## config.mk

```make
export PLATFORM = ihp-sg13g2
export DESIGN_NAME = temp_supervisor_p
export DESIGN_NICKNAME = d
export VERILOG_FILES = /design/src/rtl/temp_supervisor_p.sv
export SDC_FILE = /design/constraint.sdc
export NUM_CORES = 1
export LEC_CHECK = 0
export BUFFER_PORTS_ARGS = -buffer_cell sg13g2_buf_2
export CAP_MARGIN = 20
export CORE_MARGIN = 25
export CORE_UTILIZATION = 53
export CTS_BUF_LIST = sg13g2_buf_8
export DETAILED_ROUTE_END_ITERATION = 16
export PLACE_DENSITY_LB_ADDON = 0.25
export SLEW_MARGIN = 20
export SYNTH_ARGS = -nofsm -noshare
export SYNTH_HDL_FRONTEND = slang
export SYNTH_SLANG_ARGS = --single-unit
```

## constraint.sdc

```tcl
create_clock -name clock -period 1.6 [get_ports clock]
set_input_delay 0.32 -clock clock [delete_from_list [all_inputs] [get_ports clock]]
set_output_delay 0.32 -clock clock [all_outputs]
set_load 0.02 [all_outputs]
```

## src/rtl/temp_supervisor_p.sv

```systemverilog
// Temperature supervisor: hysteretic fan/alarm FSM with a persistence filter,
// a latched over-temperature alarm that needs an acknowledge, and a peak register.
module temp_supervisor_p #(
  parameter int TEMP_W      = 5,
  parameter int T_FAN_ON    = 20,
  parameter int T_FAN_OFF   = 17,
  parameter int T_ALARM_ON  = 26,
  parameter int T_ALARM_OFF = 23,
  parameter int PERSIST     = 3
) (
  input  logic              clock,
  input  logic              reset,
  input  logic [TEMP_W-1:0] temperatura,
  input  logic              lect,
  input  logic              en_m1,
  input  logic              ack_alarma,
  output logic              est_ventilador,
  output logic              est_alarma,
  output logic [1:0]        estados,
  output logic [TEMP_W-1:0] temp_pico
);

  typedef enum logic [1:0] {
    REPOSO      = 2'b00,
    VENTILACION = 2'b01,
    ALARMA      = 2'b10,
    RETENIDA    = 2'b11
  } state_t;

  localparam int CNT_W = $clog2(PERSIST + 1);
  localparam logic [CNT_W-1:0]  PERSIST_C    = CNT_W'(PERSIST);
  localparam logic [TEMP_W-1:0] TH_FAN_ON    = TEMP_W'(T_FAN_ON);
  localparam logic [TEMP_W-1:0] TH_FAN_OFF   = TEMP_W'(T_FAN_OFF);
  localparam logic [TEMP_W-1:0] TH_ALARM_ON  = TEMP_W'(T_ALARM_ON);
  localparam logic [TEMP_W-1:0] TH_ALARM_OFF = TEMP_W'(T_ALARM_OFF);
  localparam logic [TEMP_W-1:0] T_SAT        = '1;

  state_t              state, state_nxt;
  state_t              cand_st, cand_st_nxt, cand_now_st;
  logic                cand_vld, cand_vld_nxt, cand_now_vld;
  logic [CNT_W-1:0]    cnt, cnt_nxt, cnt_inc;
  logic [TEMP_W-1:0]   last_smp, last_nxt, pico_nxt, ack_t;
  logic [2:0]          qual;
  logic                accept, moved;

  // Candidate next state for a sample, {valid, state}; first match wins.
  function automatic logic [2:0] qualify(input state_t st, input logic [TEMP_W-1:0] t);
    logic [2:0] c;
    c = 3'b000;
    case (st)
      REPOSO:      if (t >= TH_ALARM_ON) c = {1'b1, ALARMA};
                   else if (t >= TH_FAN_ON) c = {1'b1, VENTILACION};
      VENTILACION: if (t >= TH_ALARM_ON) c = {1'b1, ALARMA};
                   else if (t <= TH_FAN_OFF) c = {1'b1, REPOSO};
      ALARMA:      if (t <= TH_ALARM_OFF) c = {1'b1, RETENIDA};
      RETENIDA:    if (t >= TH_ALARM_ON) c = {1'b1, ALARMA};
      default:     c = 3'b000;
    endcase
    return c;
  endfunction

  always_comb begin
    accept       = en_m1 & lect;
    qual         = qualify(state, temperatura);
    cand_now_vld = qual[2];
    cand_now_st  = state_t'(qual[1:0]);
    if (!cand_now_vld)
      cnt_inc = '0;
    else if (cand_vld && (cand_st == cand_now_st))
      cnt_inc = cnt + CNT_W'(1);
    else
      cnt_inc = CNT_W'(1);
    // A simultaneous sample is the most recent reading, so ack uses it.
    ack_t = accept ? temperatura : last_smp;

    state_nxt    = state;
    cnt_nxt      = cnt;
    cand_vld_nxt = cand_vld;
    cand_st_nxt  = cand_st;
    last_nxt     = last_smp;
    pico_nxt     = temp_pico;
    moved        = 1'b0;

    if (!en_m1) begin
      cnt_nxt      = '0;
      cand_vld_nxt = 1'b0;
      cand_st_nxt  = REPOSO;
    end else begin
      if (accept) begin
        last_nxt = temperatura;
        if (temperatura > temp_pico)
          pico_nxt = temperatura;
        cnt_nxt      = cnt_inc;
        cand_vld_nxt = cand_now_vld;
        cand_st_nxt  = cand_now_vld ? cand_now_st : REPOSO;
        if ((temperatura == T_SAT) && (state != ALARMA)) begin
          state_nxt = ALARMA;
          moved     = 1'b1;
        end else if (cand_now_vld && (cnt_inc == PERSIST_C)) begin
          state_nxt = cand_now_st;
          moved     = 1'b1;
        end
      end
      // In RETENIDA the only possible sample transition is to ALARMA, which beats ack.
      if ((state == RETENIDA) && ack_alarma && !moved) begin
        state_nxt = (ack_t > TH_FAN_OFF) ? VENTILACION : REPOSO;
        pico_nxt  = ack_t;
        moved     = 1'b1;
      end
      if (moved) begin
        cnt_nxt      = '0;
        cand_vld_nxt = 1'b0;
        cand_st_nxt  = REPOSO;
      end
    end
  end

  always_ff @(posedge clock or negedge reset) begin
    if (!reset) begin
      state          <= REPOSO;
      cnt            <= '0;
      cand_vld       <= 1'b0;
      cand_st        <= REPOSO;
      last_smp       <= '0;
      temp_pico      <= '0;
      est_ventilador <= 1'b0;
      est_alarma     <= 1'b0;
    end else begin
      state          <= state_nxt;
      cnt            <= cnt_nxt;
      cand_vld       <= cand_vld_nxt;
      cand_st        <= cand_st_nxt;
      last_smp       <= last_nxt;
      temp_pico      <= pico_nxt;
      est_ventilador <= (state_nxt != REPOSO);
      est_alarma     <= state_nxt[1];
    end
  end

  assign estados = state;

endmodule

```

## ihp-sg13g2_excerpts/config.mk

```make
# Excerpt of ihp-sg13g2/config.mk
# The design's config.mk overrides what is set with ?=.
export DONT_USE_CELLS += \
sg13g2_lgcp_1 \
sg13g2_sighold \
sg13g2_slgcp_1 \
sg13g2_dfrbp_2
export MIN_ROUTING_LAYER    ?= Metal2
export MAX_ROUTING_LAYER    ?= Metal5
```

## ihp-sg13g2_excerpts/tech.lef

```lef
# Excerpt of ihp-sg13g2/lef/sg13g2_tech.lef
LAYER Metal1
  TYPE ROUTING ;
  DIRECTION HORIZONTAL ;
  PITCH 0.42 ;
  WIDTH 0.16 ;
END Metal1
LAYER Metal2
  TYPE ROUTING ;
  DIRECTION VERTICAL ;
  PITCH 0.48 ;
  WIDTH 0.20 ;
END Metal2
LAYER Metal3
  TYPE ROUTING ;
  DIRECTION HORIZONTAL ;
  PITCH 0.42 ;
  WIDTH 0.20 ;
END Metal3
LAYER Metal4
  TYPE ROUTING ;
  DIRECTION VERTICAL ;
  PITCH 0.48 ;
  WIDTH 0.20 ;
END Metal4
LAYER Metal5
  TYPE ROUTING ;
  DIRECTION HORIZONTAL ;
  PITCH 0.42 ;
  WIDTH 0.20 ;
END Metal5
# Excerpt of ihp-sg13g2/lef/sg13g2_stdcell.lef
SITE CoreSite
  CLASS CORE ;
  SIZE 0.48 BY 3.78 ;
END CoreSite
```

## ihp-sg13g2_excerpts/setRC.tcl

```tcl
# Excerpt of ihp-sg13g2/setRC.tcl
# Resistance in kohm and capacitance in pF, per um of wire. Final timing uses extracted values instead.
set_layer_rc -layer Metal2 -resistance 2.53519E-03 -capacitance 1.69121E-04
set_layer_rc -layer Metal3 -resistance 1.54329E-03 -capacitance 1.82832E-04
set_layer_rc -layer Metal4 -resistance 6.31424E-04 -capacitance 1.66454E-04
set_layer_rc -layer Metal5 -resistance 6.84051E-04 -capacitance 8.57431E-05
set_wire_rc -signal -resistance 2.07259E-03 -capacitance 1.73072E-04
set_wire_rc -clock -resistance 2.48603E-03 -capacitance 1.44812E-04
```

## ihp-sg13g2_excerpts/cells.lib

```liberty
/* Parts of the Liberty data used for synthesis and timing (excerpt, values as in the source). It
   holds, for a selection of cell families, the type with the most total area after synthesis of run
   1. Some cells of the worst setup path after synthesis of run 1 are included. Some of that path's
   arcs have their delay table, with only the index points near the path's slews and loads. Where
   several tables fit an arc's edges, the slowest sets its delay; tables that set no delay on this
   path are left out. Other cells, attributes and tables are omitted. */
/* ihp-sg13g2/lib/sg13g2_stdcell_typ_1p20V_25C.lib */
library (sg13g2_stdcell_typ_1p20V_25C) {
  delay_model : table_lookup;
  capacitive_load_unit (1,pf);
  leakage_power_unit : "1pW";
  time_unit : "1ns";
  voltage_unit : "1V";
  input_threshold_pct_fall : 50;
  input_threshold_pct_rise : 50;
  nom_temperature : 25;
  nom_voltage : 1.2;
  output_threshold_pct_fall : 50;
  output_threshold_pct_rise : 50;
  slew_lower_threshold_pct_fall : 20;
  slew_lower_threshold_pct_rise : 20;
  slew_upper_threshold_pct_fall : 80;
  slew_upper_threshold_pct_rise : 80;
  operating_conditions (sg13g2_stdcell_typ_1p20V_25C) {
    process : 1;
    temperature : 25;
    voltage : 1.2;
  }
  lu_table_template (TIMING_DELAY_7x7ds1) {
    variable_1 : input_net_transition;
    variable_2 : total_output_net_capacitance;
  }
  cell (sg13g2_a221oi_1) {
    area : 14.5152;
    pin (Y) {
      direction : "output";
      function : "!((A1*A2)+(B1*B2)+C1)";
      timing () {
        related_pin : "B2";
        timing_sense : negative_unate;
        timing_type : combinational;
        when : "(A1 * !A2 * B1 * !C1)";
        cell_rise (TIMING_DELAY_7x7ds1) {
          index_1 ("0.0186, 0.0966");
          index_2 ("0.001, 0.0234");
          values ( \
            "0.107336, 0.3069", \
            "0.136267, 0.33759" \
          );
        }
      }
    }
    pin (A1) {
      direction : "input";
      capacitance : 0.00296655;
    }
    pin (A2) {
      direction : "input";
      capacitance : 0.00300247;
    }
    pin (B1) {
      direction : "input";
      capacitance : 0.00292453;
    }
    pin (B2) {
      direction : "input";
      capacitance : 0.00302059;
    }
    pin (C1) {
      direction : "input";
      capacitance : 0.0028559;
    }
  }
  cell (sg13g2_dfrbpq_1) {
    area : 48.9888;
    cell_leakage_power : 510.516;
    pin (Q) {
      direction : "output";
      function : "IQ";
      timing () {
        related_pin : "CLK";
        timing_sense : non_unate;
        timing_type : rising_edge;
        cell_rise (TIMING_DELAY_7x7ds1) {
          index_1 ("0.0186, 0.0966, 0.174");
          index_2 ("0.0234, 0.039, 0.0648");
          values ( \
            "0.221556, 0.264872, 0.336742", \
            "0.259702, 0.303134, 0.374646", \
            "0.28525, 0.328671, 0.400172" \
          );
        }
      }
    }
    pin (CLK) {
      direction : "input";
      capacitance : 0.00276968;
    }
    pin (D) {
      direction : "input";
      capacitance : 0.00141962;
    }
    pin (RESET_B) {
      direction : "input";
      capacitance : 0.00508666;
    }
    ff (IQ,IQN) {
      clear : "RESET_B'";
      clocked_on : "CLK";
      next_state : "D";
    }
  }
  cell (sg13g2_mux2_1) {
    area : 18.144;
    cell_leakage_power : 246.339;
    pin (X) {
      direction : "output";
      function : "(!S*A0)+(S*A1)";
      timing () {
        related_pin : "S";
        timing_sense : negative_unate;
        timing_type : combinational;
        when : "(A0 * !A1)";
        cell_fall (TIMING_DELAY_7x7ds1) {
          index_1 ("0.0186, 0.0966");
          index_2 ("0.001, 0.0234");
          values ( \
            "0.138607, 0.204684", \
            "0.171992, 0.237997" \
          );
        }
      }
    }
    pin (A0) {
      direction : "input";
      capacitance : 0.00278055;
    }
    pin (A1) {
      direction : "input";
      capacitance : 0.00288461;
    }
    pin (S) {
      direction : "input";
      capacitance : 0.00505031;
    }
  }
  cell (sg13g2_nand3_1) {
    area : 9.072;
    cell_leakage_power : 87.1848;
    pin (Y) {
      direction : "output";
      function : "!(A*B*C)";
      timing () {
        related_pin : "B";
        timing_sense : negative_unate;
        timing_type : combinational;
        cell_fall (TIMING_DELAY_7x7ds1) {
          index_1 ("0.0966, 0.174, 0.3294, 0.6408");
          index_2 ("0.001, 0.0234");
          values ( \
            "0.0793009, 0.223065", \
            "0.0964369, 0.254611", \
            "0.119542, 0.308527", \
            "0.151558, 0.395689" \
          );
        }
      }
    }
    pin (A) {
      direction : "input";
      capacitance : 0.00287977;
    }
    pin (B) {
      direction : "input";
      capacitance : 0.00300949;
    }
    pin (C) {
      direction : "input";
      capacitance : 0.00297917;
    }
  }
  cell (sg13g2_nor3_1) {
    area : 9.072;
    cell_leakage_power : 95.0841;
    pin (Y) {
      direction : "output";
      function : "!(A+B+C)";
      timing () {
        related_pin : "C";
        timing_sense : negative_unate;
        timing_type : combinational;
        cell_fall (TIMING_DELAY_7x7ds1) {
          index_1 ("0.0186, 0.0966");
          index_2 ("0.001, 0.0234");
          values ( \
            "0.0238641, 0.073307", \
            "0.0474234, 0.119443" \
          );
        }
      }
    }
    pin (A) {
      direction : "input";
      capacitance : 0.00301098;
    }
    pin (B) {
      direction : "input";
      capacitance : 0.00302226;
    }
    pin (C) {
      direction : "input";
      capacitance : 0.00289876;
    }
  }
  cell (sg13g2_o21ai_1) {
    area : 9.072;
    cell_leakage_power : 126.64;
    pin (Y) {
      direction : "output";
      function : "!((A1+A2)*B1)";
    }
    pin (A1) {
      direction : "input";
      capacitance : 0.00337155;
    }
    pin (A2) {
      direction : "input";
      capacitance : 0.0033406;
    }
    pin (B1) {
      direction : "input";
      capacitance : 0.00320963;
    }
  }
  cell (sg13g2_or3_2) {
    area : 14.5152;
    pin (X) {
      direction : "output";
      function : "(A+B+C)";
      timing () {
        related_pin : "C";
        timing_sense : positive_unate;
        timing_type : combinational;
        cell_fall (TIMING_DELAY_7x7ds1) {
          index_1 ("0.0186, 0.0966");
          index_2 ("0.001, 0.0468");
          values ( \
            "0.14715, 0.238257", \
            "0.176926, 0.267841" \
          );
        }
      }
    }
    pin (A) {
      direction : "input";
      capacitance : 0.00258569;
    }
    pin (B) {
      direction : "input";
      capacitance : 0.00252154;
    }
    pin (C) {
      direction : "input";
      capacitance : 0.00239671;
    }
  }
}
```

# Word level (Yosys, flattened, before mapping)
# Index checks and enable logic that the tools add are counted.
# Widths: inputs -> output; s select.
classes:
  bitwise_logic: 1
  order_cmp: 6
  n_shift: 0
  muxes: 35
  add_sub_neg: 1
  eq_ne: 8
  n_div: 0
  reduce_logical: 11
  mul: 0
op_table:
  columns: ["cell", "count"]
  rows:
  - ["$mux 2", 14]
  - ["$mux 5", 4]
  - ["$mux 3", 6]
  - ["$pmux 3 s4", 1]
  - ["$ge 5x5->1 const B", 2]
  - ["$le 5x5->1 const B", 2]
  - ["$mux 1", 10]
  - ["$eq 2x2->1 const B", 3]
  - ["$reduce_bool 2->1", 3]
  - ["$eq 5x5->1 const B", 1]
  - ["$gt 5x5->1", 1]
  - ["$gt 5x5->1 const B", 1]
  - ["$logic_and 1x1->1", 5]
  - ["$ne 3x1->1 const B", 1]
  - ["$reduce_and 3->1", 1]
  - ["$add 2x1->2 const B", 1]
  - ["$eq 2x1->1 const B", 1]
  - ["$eq 2x2->1", 1]
  - ["$logic_not 2->1", 1]
  - ["$ne 2x2->1 const B", 1]
  - ["$and 1x1->1", 1]
  - ["$logic_not 1->1", 1]
totals:
  latchBits: 0
  ram_bits: 0
  n_memories: 0
  input_bits: 10
  romBits: 0
  ff_bits: 19

# Longest topological paths before layout
# Gate-level depths: netlist of run 1.
depth:
  depth_word: 20
  ltp_mapped: 9
  ltp_nobuf: 7

# Worst setup path before layout of run 1
# OpenSTA, ideal clock, no wires.
synth_timing:
  path_type: "reg-to-reg"
  startpoint: "reg, netlist name est_alarma"
  endpoint: "reg temp_pico[0]"
  path_stages_with_launch: 8
  path_buffers: 0
  slack_ns: 0.047
  setup_ns: 0.122
  required_ns: 1.478
  arrival_ns: 1.431
  period_less_slack_ns: 1.553
  cell_sequence: "dfrbpq_1 -> nor2b_2 -> nor3_1 -> or3_2 -> a221oi_1 -> nand3_1 -> nand2_2 -> mux2_1"
synth_rtl:
  columns: ["element", "line_no", "text"]
  rows:
  - ["end signal, assigned", "134", "temp_pico <= pico_nxt;"]
  - ["end, declared", "20", "output logic [TEMP_W-1:0] temp_pico"]

# Cells and area after synthesis of run 1, for the excerpt's cell types
synth_cell_usage:
  columns: ["cell", "count", "area_um2"]
  rows:
  - ["dfrbpq_1", 18, 881.8]
  - ["o21ai_1", 15, 136.1]
  - ["nand3_1", 14, 127.0]
  - ["mux2_1", 5, 90.7]
  - ["nor3_1", 9, 81.6]
  - ["a221oi_1", 5, 72.6]
  - ["or3_2", 1, 14.5]
  - ["other types (18)", 82, 723.7]
  - ["total", 149, 2128.1]

# Worst setup path after synthesis of run 1, arc by arc
# OpenSTA, ideal clock, no wires.
synth_path_start:
  path_type: "reg-to-reg"
  launch_clk_at_ns: 0.0000
synth_path_arcs:
  columns: ["cell", "pins", "edge_in_out", "in_slew_ns", "fanout", "load_pF", "cell_delay_ns"]
  rows:
  - ["dfrbpq_1", "CLK -> Q", "rise -> rise", 0.0000, 11, 0.0509, 0.2889]
  - ["nor2b_2", "B_N -> Y", "rise -> rise", 0.2132, 5, 0.0143, 0.1909]
  - ["nor3_1", "C -> Y", "rise -> fall", 0.0797, 3, 0.0083, 0.0642]
  - ["or3_2", "C -> X", "fall -> fall", 0.0452, 2, 0.0058, 0.1669]
  - ["a221oi_1", "B2 -> Y", "fall -> rise", 0.0454, 4, 0.0123, 0.2179]
  - ["nand3_1", "B -> Y", "rise -> fall", 0.2208, 5, 0.0173, 0.2254]
  - ["nand2_2", "A -> Y", "fall -> rise", 0.1870, 6, 0.0239, 0.1080]
  - ["mux2_1", "S -> X", "rise -> fall", 0.0873, 1, 0.0014, 0.1693]
synth_path_end:
  arrival_ns: 1.4315
  required_ns: 1.4780
  slack_ns: 0.0466

==> out/summary.txt, run 1 <==
Cell with the largest stage delay on the worst path -> sg13g2_dfrbpq_2
Final Hold Fails -> 0
Fin crit share -> 0.972
Number of vias after detailed routing -> 1211
H-tree Lvls -> 2
R2R Setup Slk -> 0.04 ns
Chip width -> 113 um
Required arrival time at the worst endpoint -> 1.62 ns
Tightest slew margin relative to the limit -> 0.912
Area contributors post-synth -> sg13g2_dfrbpq_1 (41%), sg13g2_o21ai_1 (6.4%), sg13g2_nand3_1 (6.0%)
FF+latch count, synth -> 18
Vias per std cell -> 6.44
Slew at the pin closest to its max-slew limit -> 0.222 ns
Nature of the critical path endpoint -> flip-flop
Pwr per Cell Area -> 594 nW/um2
Number of rows in the core area -> 16
Setup violation total in the final timing report -> 0
Grt total ovfl -> 0
Hold path startpoint -> cand_vld
Synth unique cells -> 25
Weighted congestion at the end of routability-driven global placement -> 0.517
Source of the worst register-to-register timing path -> est_alarma
Netlist area before placement -> 2130 um2
Proportion of layout cells with a drive suffix above 1 -> 0.170
Area of the placeable core -> 3800 um2
Die Y -> 113 um
Number of cells on the worst reg-to-reg path -> 8
Number of cells traversed by the worst hold path -> 2
Worst Path Class, Setup -> reg -> reg
Area growth from synthesis to layout -> 18.2%
Number of antenna violations at the first check in global routing -> 0
Commonest cells in the synthesized netlist -> sg13g2_dfrbpq_1 (18), sg13g2_nand2_1 (16), sg13g2_o21ai_1 (15), sg13g2_nand3_1 (14), sg13g2_inv_1 (12)
Cell with the most instances on the worst path -> sg13g2_a221oi_1
IR drop worst, VDD -> 7.21 mV
List of cells traversed by the critical path -> nor2b_2, nor3_1, or3_2, a221oi_1, nand3_1, buf_4, a221oi_1, nand3b_1
Number of detailed-route iterations in the first pass -> 4
Tightest Hold Check Type -> reg -> reg
End of the worst register-to-register path -> est_ventilador
Achievable frequency -> 0.643 GHz
Largest net degree at the start of global routing -> 9
Total power -> 1490 uW
Setup Skew -> 0.00260 ns
Minimum clock period after layout -> 1.56 ns
Routed wire length per instance -> 24.2 um
Arr. time, crit path -> 1.57 ns
Maximum fanout along the worst path -> 8
Fill cells -> 204
Library cell with the highest instance count after synthesis -> sg13g2_dfrbpq_1
Clock slew seen by the registers of the worst setup and hold paths -> 0.03 ns
Antenna Nets Post-Route -> 0
Worst path max stage delay -> 0.22 ns
End point of the worst hold path -> cand_vld
DP Area -> 2360 um2
Overall routing resource usage -> 0.0507
Half-perimeter wire length after detailed placement -> 3.52 mm
Post-Syn Instances -> 149
Vias in the first global route -> 1155
Synth Net Count -> 159
Cell chosen for the clock root -> sg13g2_buf_8
Design area -> 2510 um2
Mean area per synthesized cell -> 14.3 um2
Num tapcells -> 0
Global-route wire length before repair -> 7.08 mm
Initial standard-cell utilization of the core -> 0.560
Number of hold buffers added after CTS -> 0
Max Root-Sink Buffers -> 2
Type of origin of the critical path -> flip-flop
CTS tree -> built
Antenna diodes -> 0
Commonest register cell after synthesis -> sg13g2_dfrbpq_1
Total number of clock tree sinks -> 18
Pins over their fanout limit -> 0
Number of top-level pins -> 19
Total wirelength of the detailed-routed design -> 4.55 mm
Iteration-0 DRC count of the detailed router -> 144
TritonCTS Buffers -> 5
Post-synth top area cell -> sg13g2_dfrbpq_1
Hold Worst Slack -> 0.302 ns
DRC violations left -> 0
IO buf count -> 18
Number of nets in the layout -> 198
Warnings, synthesis -> 1
Sequential area share after synthesis -> 0.414
Result of the run -> finished clean
Clock network latency to the later pin of the worst-skew pair -> 0.14 ns
Die Footprint -> 12900 um2
Number of max-capacitance violations reported -> 0
Top cell type's share of synthesized area -> 0.414
P_leak -> 0.0932 uW
Slew Limit Fails -> 0
flip-flops by register name (all words and copies together) (netlist names):
| name | cells |
|---|---|
| estados | 1 |
| est_alarma | 1 |
| last_smp | 5 |
| est_ventilador | 1 |
| cand_vld | 1 |
| temp_pico | 5 |
| cand_st | 2 |
| cnt | 2 |
report_power, final:
group          internal, uW  switching (uW)
sequential              727            49.9
clock                   233             119
combinational           164             201
kinds of logic after synthesis:
family	share of synthesized area
simple gates	0.304
compound gates	0.184
flops	0.414
buf+inv	0.0554
mux	0.0426
placed cells by master, fill, tap and decap left out, types with 2 or more instances in the layout:
cell type         n
sg13g2_a21o_1     5
sg13g2_a21oi_1    6
sg13g2_a221oi_1   5
sg13g2_a22oi_1    6
sg13g2_and2_1     6
sg13g2_buf_1     18
sg13g2_buf_2     18
sg13g2_buf_8      5
sg13g2_dfrbpq_1  17
sg13g2_inv_1     14
sg13g2_mux2_1     5
sg13g2_nand2_1   16
sg13g2_nand2_2    2
sg13g2_nand2b_1   6
sg13g2_nand3_1   14
sg13g2_nand3b_1   3
sg13g2_nor2_1     9
sg13g2_nor3_1     9
sg13g2_o21ai_1   15
critical path: cells and delay by family, from the launching register on:
family / cells / cell delay (ns)
compound gates: 2 / 0.39
flops: 1 / 0.22
simple gates: 5 / 0.71
buf+inv: 1 / 0.11
how the worst max path moves through the flow:
stage                     endpoint  cells past startpoint  slack, ns            from
finish              est_ventilador                      8       0.04      est_alarma
global placement      temp_pico[0]                      8     -0.009  temperatura[2]
floorplan             temp_pico[0]                      7       0.05      est_alarma
detailed placement    temp_pico[0]                      8      -0.08  temperatura[2]
CTS                   temp_pico[1]                      7       0.01      est_alarma
global route        est_ventilador                      8      -0.08      estados[0]
layer usage:
layer   share of wire  wire length, um  GRT usage  vias to the layer above
Metal5              0                0          0                        -
Metal4          0.052              237    0.00151                        0
Metal3           0.44             2000     0.0793                       48
Metal2           0.51             2310      0.128                      547
Metal1              -                -          -                      616
per-stage QoR:
step	TNS [ns]	setup WS, ns	std cells	utilization
floorplan	0	0.0466	149	-
finish	0	0.0448	188	0.661
CTS	0	0.0145	186	0.655
detailed placement	-0.391	-0.0805	179	0.621
global route	-0.363	-0.0755	188	0.661
global placement	-0.0278	-0.00946	179	0.621
area by class of cell:
cell class / count / area (um2) / share of cell area
Multi-Input combinational cell: 114 / 1130 / 0.449
Sequential cell: 18 / 884 / 0.351
Timing Repair Buffer: 37 / 308 / 0.123
Clock buffer: 5 / 118 / 0.0469
Inverter: 12 / 65.3 / 0.0260
Clock inverter: 2 / 10.9 / 0.00433
timing repair:
| item | in CTS | in global routing |
|---|---|---|
| resized for setup | 0 | 1 |
| setup endpoints to repair | 0 | 8 |
| setup buffers | 0 | 2 |
Note: power is estimated with default switching activity, not from simulation.
==> run 2: changes to the inputs <==
--- a/config.mk
+++ b/config.mk
@@ -5,6 +5,7 @@
 export SDC_FILE = /design/constraint.sdc
 export NUM_CORES = 1
 export LEC_CHECK = 0
+export ABC_AREA = 1
 export BUFFER_PORTS_ARGS = -buffer_cell sg13g2_buf_2
 export CAP_MARGIN = 20
 export CORE_MARGIN = 25
==> run 2 against run 1 <==
Count of clock-buffer cells in the layout unchanged; final cell count grew 9.0%; setup slack better by 0.062 ns; wire length down 9.7%; largest cell class unchanged.
==> out/summary.txt, run 2 <==
Final Hold Fails -> 0
Sw Share -> 0.245
Post-synth top area cell -> sg13g2_dfrbpq_1
Pins over their fanout limit -> 0
Slew Limit Fails -> 0
DRC violations left -> 0
Chip width -> 113 um
Internal power component -> 1090 uW
Type of origin of the critical path -> input pin
Post-Syn Instances -> 170
Arr. time, crit path -> 1.50 ns
Total wirelength of the detailed-routed design -> 4.11 mm
Half-perimeter wire length after detailed placement -> 3.39 mm
Leading cell type in the layout, fill and taps excluded -> sg13g2_nand2_1
Unrepaired setup endpoints after global routing -> no
Warnings, synthesis -> 1
Commonest register cell after synthesis -> sg13g2_dfrbpq_1
Library cell with the highest instance count after synthesis -> sg13g2_nand2_1
Area of the placeable core -> 3800 um2
Share of total power in the clock network -> 0.245
Multi-input logic area -> 1070 um2
Antenna diodes -> 0
Number of vias after detailed routing -> 1106
Proportion of layout cells with a drive suffix above 1 -> 0.229
Number of max-capacitance violations reported -> 0
Initial standard-cell utilization of the core -> 0.562
Clock network latency to the later pin of the worst-skew pair -> 0.14 ns
Antenna Nets Post-Route -> 0
Most frequent cells in the layout -> sg13g2_nand2_1 (47), sg13g2_inv_1 (25), sg13g2_buf_2 (19)
Number of antenna violations at the first check in global routing -> 0
Largest net degree at the start of global routing -> 9
Maximum fanout along the worst path -> 6
Total number of clock tree sinks -> 18
Number of rows in the core area -> 16
Area taken by flip-flops and latches -> 884 um2
H-tree Lvls -> 2
Number of detailed-route iterations in the first pass -> 4
P_leak -> 0.0929 uW
Number of nets in the layout -> 215
Max Root-Sink Buffers -> 2
Slew at the pin closest to its max-slew limit -> 0.248 ns
Grt total ovfl -> 0
FF+latch count, synth -> 18
Commonest cells in the synthesized netlist -> sg13g2_nand2_1 (47), sg13g2_inv_1 (23), sg13g2_dfrbpq_1 (18), sg13g2_nor2_1 (18)
Worst path max stage delay -> 0.14 ns
IO buf count -> 18
Tightest Hold Check Type -> reg -> reg
Weighted congestion at the end of routability-driven global placement -> 0.499
Resized Gates After CTS -> 0
Tightest slew margin relative to the limit -> 0.901
Proportion of power drawn by flip-flops and latches -> 0.540
Fin crit share -> 0.933
Netlist area before placement -> 2140 um2
Num tapcells -> 0
Metal4 routed wirelength -> 56 um
Metal2 WL -> 2.19 mm
DP Area -> 2360 um2
Registers with the most flip-flops -> last_smp x5, temp_pico x5
Vias in the first global route -> 1122
Cell with the largest stage delay on the worst path -> sg13g2_nor3_1
Setup violation total in the final timing report -> 0
List of cells traversed by the critical path -> buf_2, nand2_2, nand2_2, nor2b_2, nand2_1, nor2b_2, nor2_2, nand3_1, buf_1, inv_1, nor3_1, nand2b_1, o21ai_1
Number of top-level pins -> 19
Power spent charging and discharging nets -> 355 uW
Iteration-0 DRC count of the detailed router -> 83
Cell chosen for the clock root -> sg13g2_buf_8
Result of the run -> finished clean
Clock slew seen by the registers of the worst setup and hold paths -> 0.02 ns
Overall routing resource usage -> 0.0478
Area contributors post-synth -> sg13g2_dfrbpq_1 (41%), sg13g2_nand2_1 (16%), sg13g2_nor2_1 (6.1%)
Setup Skew -> 0.00169 ns
Area growth from synthesis to layout -> 16.5%
Metal3 routed WL -> 1.86 mm
Design area -> 2490 um2
Worst Path Class, Setup -> in -> reg
IR drop worst, VDD -> 4.56 mV
Die Y -> 113 um
Nature of the critical path endpoint -> flip-flop
Pwr per Cell Area -> 581 nW/um2
Hold Worst Slack -> 0.297 ns
Mean area per synthesized cell -> 12.6 um2
TritonCTS Buffers -> 5
Number of hold buffers added after CTS -> 0
Combinational share of power -> 0.215
Global-route wire length before repair -> 6.57 mm
Fill cells -> 218
Synth unique cells -> 20
Required arrival time at the worst endpoint -> 1.61 ns
Count of buffers added by post-CTS timing repair for setup -> 0
Routed wire length per instance -> 20.0 um
Top cell type's share of synthesized area -> 0.413
Synth Net Count -> 180
Die Footprint -> 12900 um2
Minimum clock period after layout -> 1.49 ns
Sequential area share after synthesis -> 0.413
CTS tree -> built
Achievable frequency -> 0.670 GHz
Vias per std cell -> 5.40
==> run 2: per-layer routing <==
layer	GRT usage	vias up	share of wire
Metal5	0	-	0
Metal3	0.0759	12	0.45
Metal4	0	0	0.014
Metal1	-	614	-
Metal2	0.121	480	0.53
==> run 2: layout make-up <==
| cell class | count | area share |
|---|---|---|
| multi-input combinational | 124 | 0.430 |
| sequential | 18 | 0.355 |
| timing repair buffer | 31 | 0.104 |
| inverter | 25 | 0.0591 |
| clock buffer | 5 | 0.0474 |
| clock inverter | 2 | 0.00438 |
==> run 2: power groups by stage <==
stage / clock network [uW] / registers (uW) / logic (uW)
CTS: 359 / 782 / 317
global route: 379 / 794 / 347
finish: 354 / 781 / 311
detailed placement: 0 / 787 / 315
floorplan: 0 / 815 / 161
global placement: 0 / 780 / 307
==> run 2: cell families after synthesis <==
| kind of cell | share of synthesized area |
|---|---|
| flops | 0.413 |
| buf+inv | 0.0867 |
| compound gates | 0.106 |
| simple gates | 0.394 |
==> run 2: path summary, 6_finish.rpt <==
| kind | cells after the start | slack [ns] | to | from |
|---|---|---|---|---|
| max | 13 | 0.11 | cnt[1] | temperatura[4] |
| min | 2 | 0.30 | cand_st[1] | cand_st[1] |
| min in group asynchronous | 1 | 0.40 | est_alarma | reset |
| max reg2reg | 15 | 0.17 | cnt[1] | est_alarma |
| min reg2reg | 2 | 0.30 | cand_st[1] | cand_st[1] |
| max in group asynchronous | 2 | 0.88 | cand_st[1] | reset |
==> run 2: through the flow <==
| stage | utilization | setup WS, ns | power, uW | cells | TNS, ns |
|---|---|---|---|---|---|
| 3_5_place_dp | 0.619 | -0.00310 | 1100 | 198 | -0.00420 |
| 4_1_cts | 0.653 | 0.127 | 1460 | 205 | 0 |
| 2_1_floorplan | - | 0.209 | 976 | 170 | 0 |
| 6_report | 0.654 | 0.107 | 1450 | 205 | 0 |
| 5_1_grt | 0.654 | 0.000916 | 1520 | 205 | 0 |
| 3_3_place_gp | 0.619 | 0.0651 | 1090 | 198 | 0 |
==> run 2: worst max-delay path: cells and delay by family <==
family | cells | cell delay, ns
buf+inv | 3 | 0.23
compound gates | 1 | 0.11
simple gates | 9 | 0.84
==> run 3: changes to the inputs <==
--- a/config.mk
+++ b/config.mk
@@ -8,12 +8,14 @@
 export ABC_AREA = 1
 export BUFFER_PORTS_ARGS = -buffer_cell sg13g2_buf_2
 export CAP_MARGIN = 20
+export CELL_PAD_IN_SITES_DETAIL_PLACEMENT = 1
+export CELL_PAD_IN_SITES_GLOBAL_PLACEMENT = 1
 export CORE_MARGIN = 25
-export CORE_UTILIZATION = 53
+export CORE_UTILIZATION = 40
 export CTS_BUF_LIST = sg13g2_buf_8
 export DETAILED_ROUTE_END_ITERATION = 16
+export GPL_TIMING_DRIVEN = 0
 export PLACE_DENSITY_LB_ADDON = 0.25
-export SLEW_MARGIN = 20
 export SYNTH_ARGS = -nofsm -noshare
 export SYNTH_HDL_FRONTEND = slang
 export SYNTH_SLANG_ARGS = --single-unit
==> run 3 against run 2 <==
Non-clock buffer count down 1; sequential share of layout area down 0.86 points; utilization down 14 points; wire length up 21%; setup slack worse by 0.048 ns; critical endpoint is now estados[0]; highest routed layer unchanged.
==> out/summary.txt, run 3 (same netlist as run 2, synthesis figures left out) <==
Result of the run -> finished clean
Weighted congestion at the end of routability-driven global placement -> 0.475
Layout Cells excl Fill -> 204
Tightest slew margin relative to the limit -> 0.903
Iteration-0 DRC count of the detailed router -> 64
Die Y -> 123 um
Total number of clock tree sinks -> 18
Setup violation total in the final timing report -> 0
Achievable frequency -> 0.649 GHz
Number of max-capacitance violations reported -> 0
Number of vias after detailed routing -> 1156
Setup Skew -> 0.00117 ns
Vias in the first global route -> 1209
TritonCTS Buffers -> 5
Number of hold buffers added after CTS -> 0
Cell with the largest stage delay on the worst path -> sg13g2_nand3_1
Nature of the critical path endpoint -> flip-flop
Leading cell type in the layout, fill and taps excluded -> sg13g2_nand2_1
Final Hold Fails -> 0
R2R Setup Slk -> 0.09 ns
Number of cells in the design after placement -> 192
Total wirelength of the detailed-routed design -> 4.98 mm
Worst Path Class, Setup -> in -> reg
Clock network latency to the later pin of the worst-skew pair -> 0.14 ns
Most frequent cells in the layout -> sg13g2_nand2_1 (44), sg13g2_inv_1 (23), sg13g2_nor2_1 (17)
DRC violations left -> 0
IO buf count -> 18
Tightest Hold Check Type -> reg -> reg
Overall routing resource usage -> 0.0458
Sum Neg Setup Slack -> 0 ns
Setup slack at placement -> -0.218 ns
Initial standard-cell utilization of the core -> 0.433
Global-route wire length before repair -> 7.73 mm
Cell family with the largest share of critical-path delay -> simple AND/OR/NAND/NOR gates
Minimum clock period after layout -> 1.54 ns
Final core utilization -> 0.518
Slew Limit Fails -> 0
Proportion of layout cells with a drive suffix above 1 -> 0.279
Type of origin of the critical path -> input pin
Area growth from synthesis to layout -> 19.6%
Half-perimeter wire length after detailed placement -> 3.86 mm
Cell chosen for the clock root -> sg13g2_buf_8
IR drop worst, VDD -> 5.35 mV
Total power -> 1470 uW
Number of top-level pins -> 19
Largest net degree at the start of global routing -> 9
H-tree Lvls -> 2
Number of detailed-route iterations in the first pass -> 4
Arr. time, crit path -> 1.56 ns
Worst path max stage delay -> 0.13 ns
Pwr per Cell Area -> 574 nW/um2
Routed wire length per instance -> 24.4 um
Maximum fanout along the worst path -> 5
Crit path buffers/inverters -> 5
Vias per std cell -> 5.67
Registers with the most flip-flops -> last_smp x5, temp_pico x5
Grt total ovfl -> 0
Pins over their fanout limit -> 0
Required arrival time at the worst endpoint -> 1.62 ns
Number of rows in the core area -> 18
Cell with the most instances on the worst path -> sg13g2_inv_1
P_leak -> 0.140 uW
Antenna diodes -> 0
Fin crit share -> 0.963
Antenna Nets Post-Route -> 0
Num tapcells -> 0
Clock slew seen by the registers of the worst setup and hold paths -> 0.03 ns
Chip width -> 123 um
Number of antenna violations at the first check in global routing -> 0
List of cells traversed by the critical path -> buf_2, nor2_2, inv_1, nand2_2, nand2_2, nand2b_1, nor2b_2, nand3_1, buf_1, inv_1, nor2_1, nor3_1, nor2b_1, nor2_1, inv_1
Max Root-Sink Buffers -> 2
CTS tree -> built
Area of the placeable core -> 4930 um2
Die Footprint -> 15100 um2
Number of nets in the layout -> 214
Final worst-path setup slack -> 0.0590 ns
Slew at the pin closest to its max-slew limit -> 0.244 ns
## run 3: changes by cell type in the layout (fill, tap and decap cells not counted), sizes merged
| cell | change |
|---|---|
| buf | -1 |
## run 3: layout make-up
type	instances	area (um2)
fillers	375	2380
multi-input cells	124	1100
flip-flops and latches	18	885
repair buffers	27	256
inverters	25	151
clock buffers	5	118
plain buffers	3	38.1
clock inverters	2	10.9
## run 3: metal layers
layer   vias up  GRT usage  wire length, um
Metal1      609          -                -
Metal5        -          0                0
Metal4        0          0              104
Metal2      529      0.115             2750
Metal3       18     0.0728             2130
## run 3: worst min-delay path, delay by kind of cell (launching register included)
kind | cells | cell delay (ns)
simple gates | 2 | 0.08
flops | 1 | 0.18
## run 3: what timing repair did
action	in CTS	in global routing
pin swaps	1	6
endpoints found under the setup margin	4	12
resized for setup	2	13
setup buffers	1	4
## run 3: final timing paths
kind	start	end	cells past startpoint
worst min-delay path	cand_vld	cand_vld	2
worst min register to register	cand_vld	cand_vld	2
min in group asynchronous	reset	temp_pico[3]	1
worst max register to register	est_alarma	estados[0]	15
max in group asynchronous	reset	last_smp[0]	3
worst max-delay path	temperatura[2]	estados[0]	15
## run 3: power by group
part	internal (uW)	total [uW]	switching, uW
Clock	234	358	124
Sequential	735	787	51.9
Combinational	126	322	195
Total	1100	1470	371
## run 3: per-stage QoR
stage,instance area [um2],hold WS (ns)
after floorplan,2140,0.265
after global placement,2300,0.281
after detailed placement,2330,0.291
after CTS,2470,0.298
after global routing,2550,0.323
final,2550,0.293
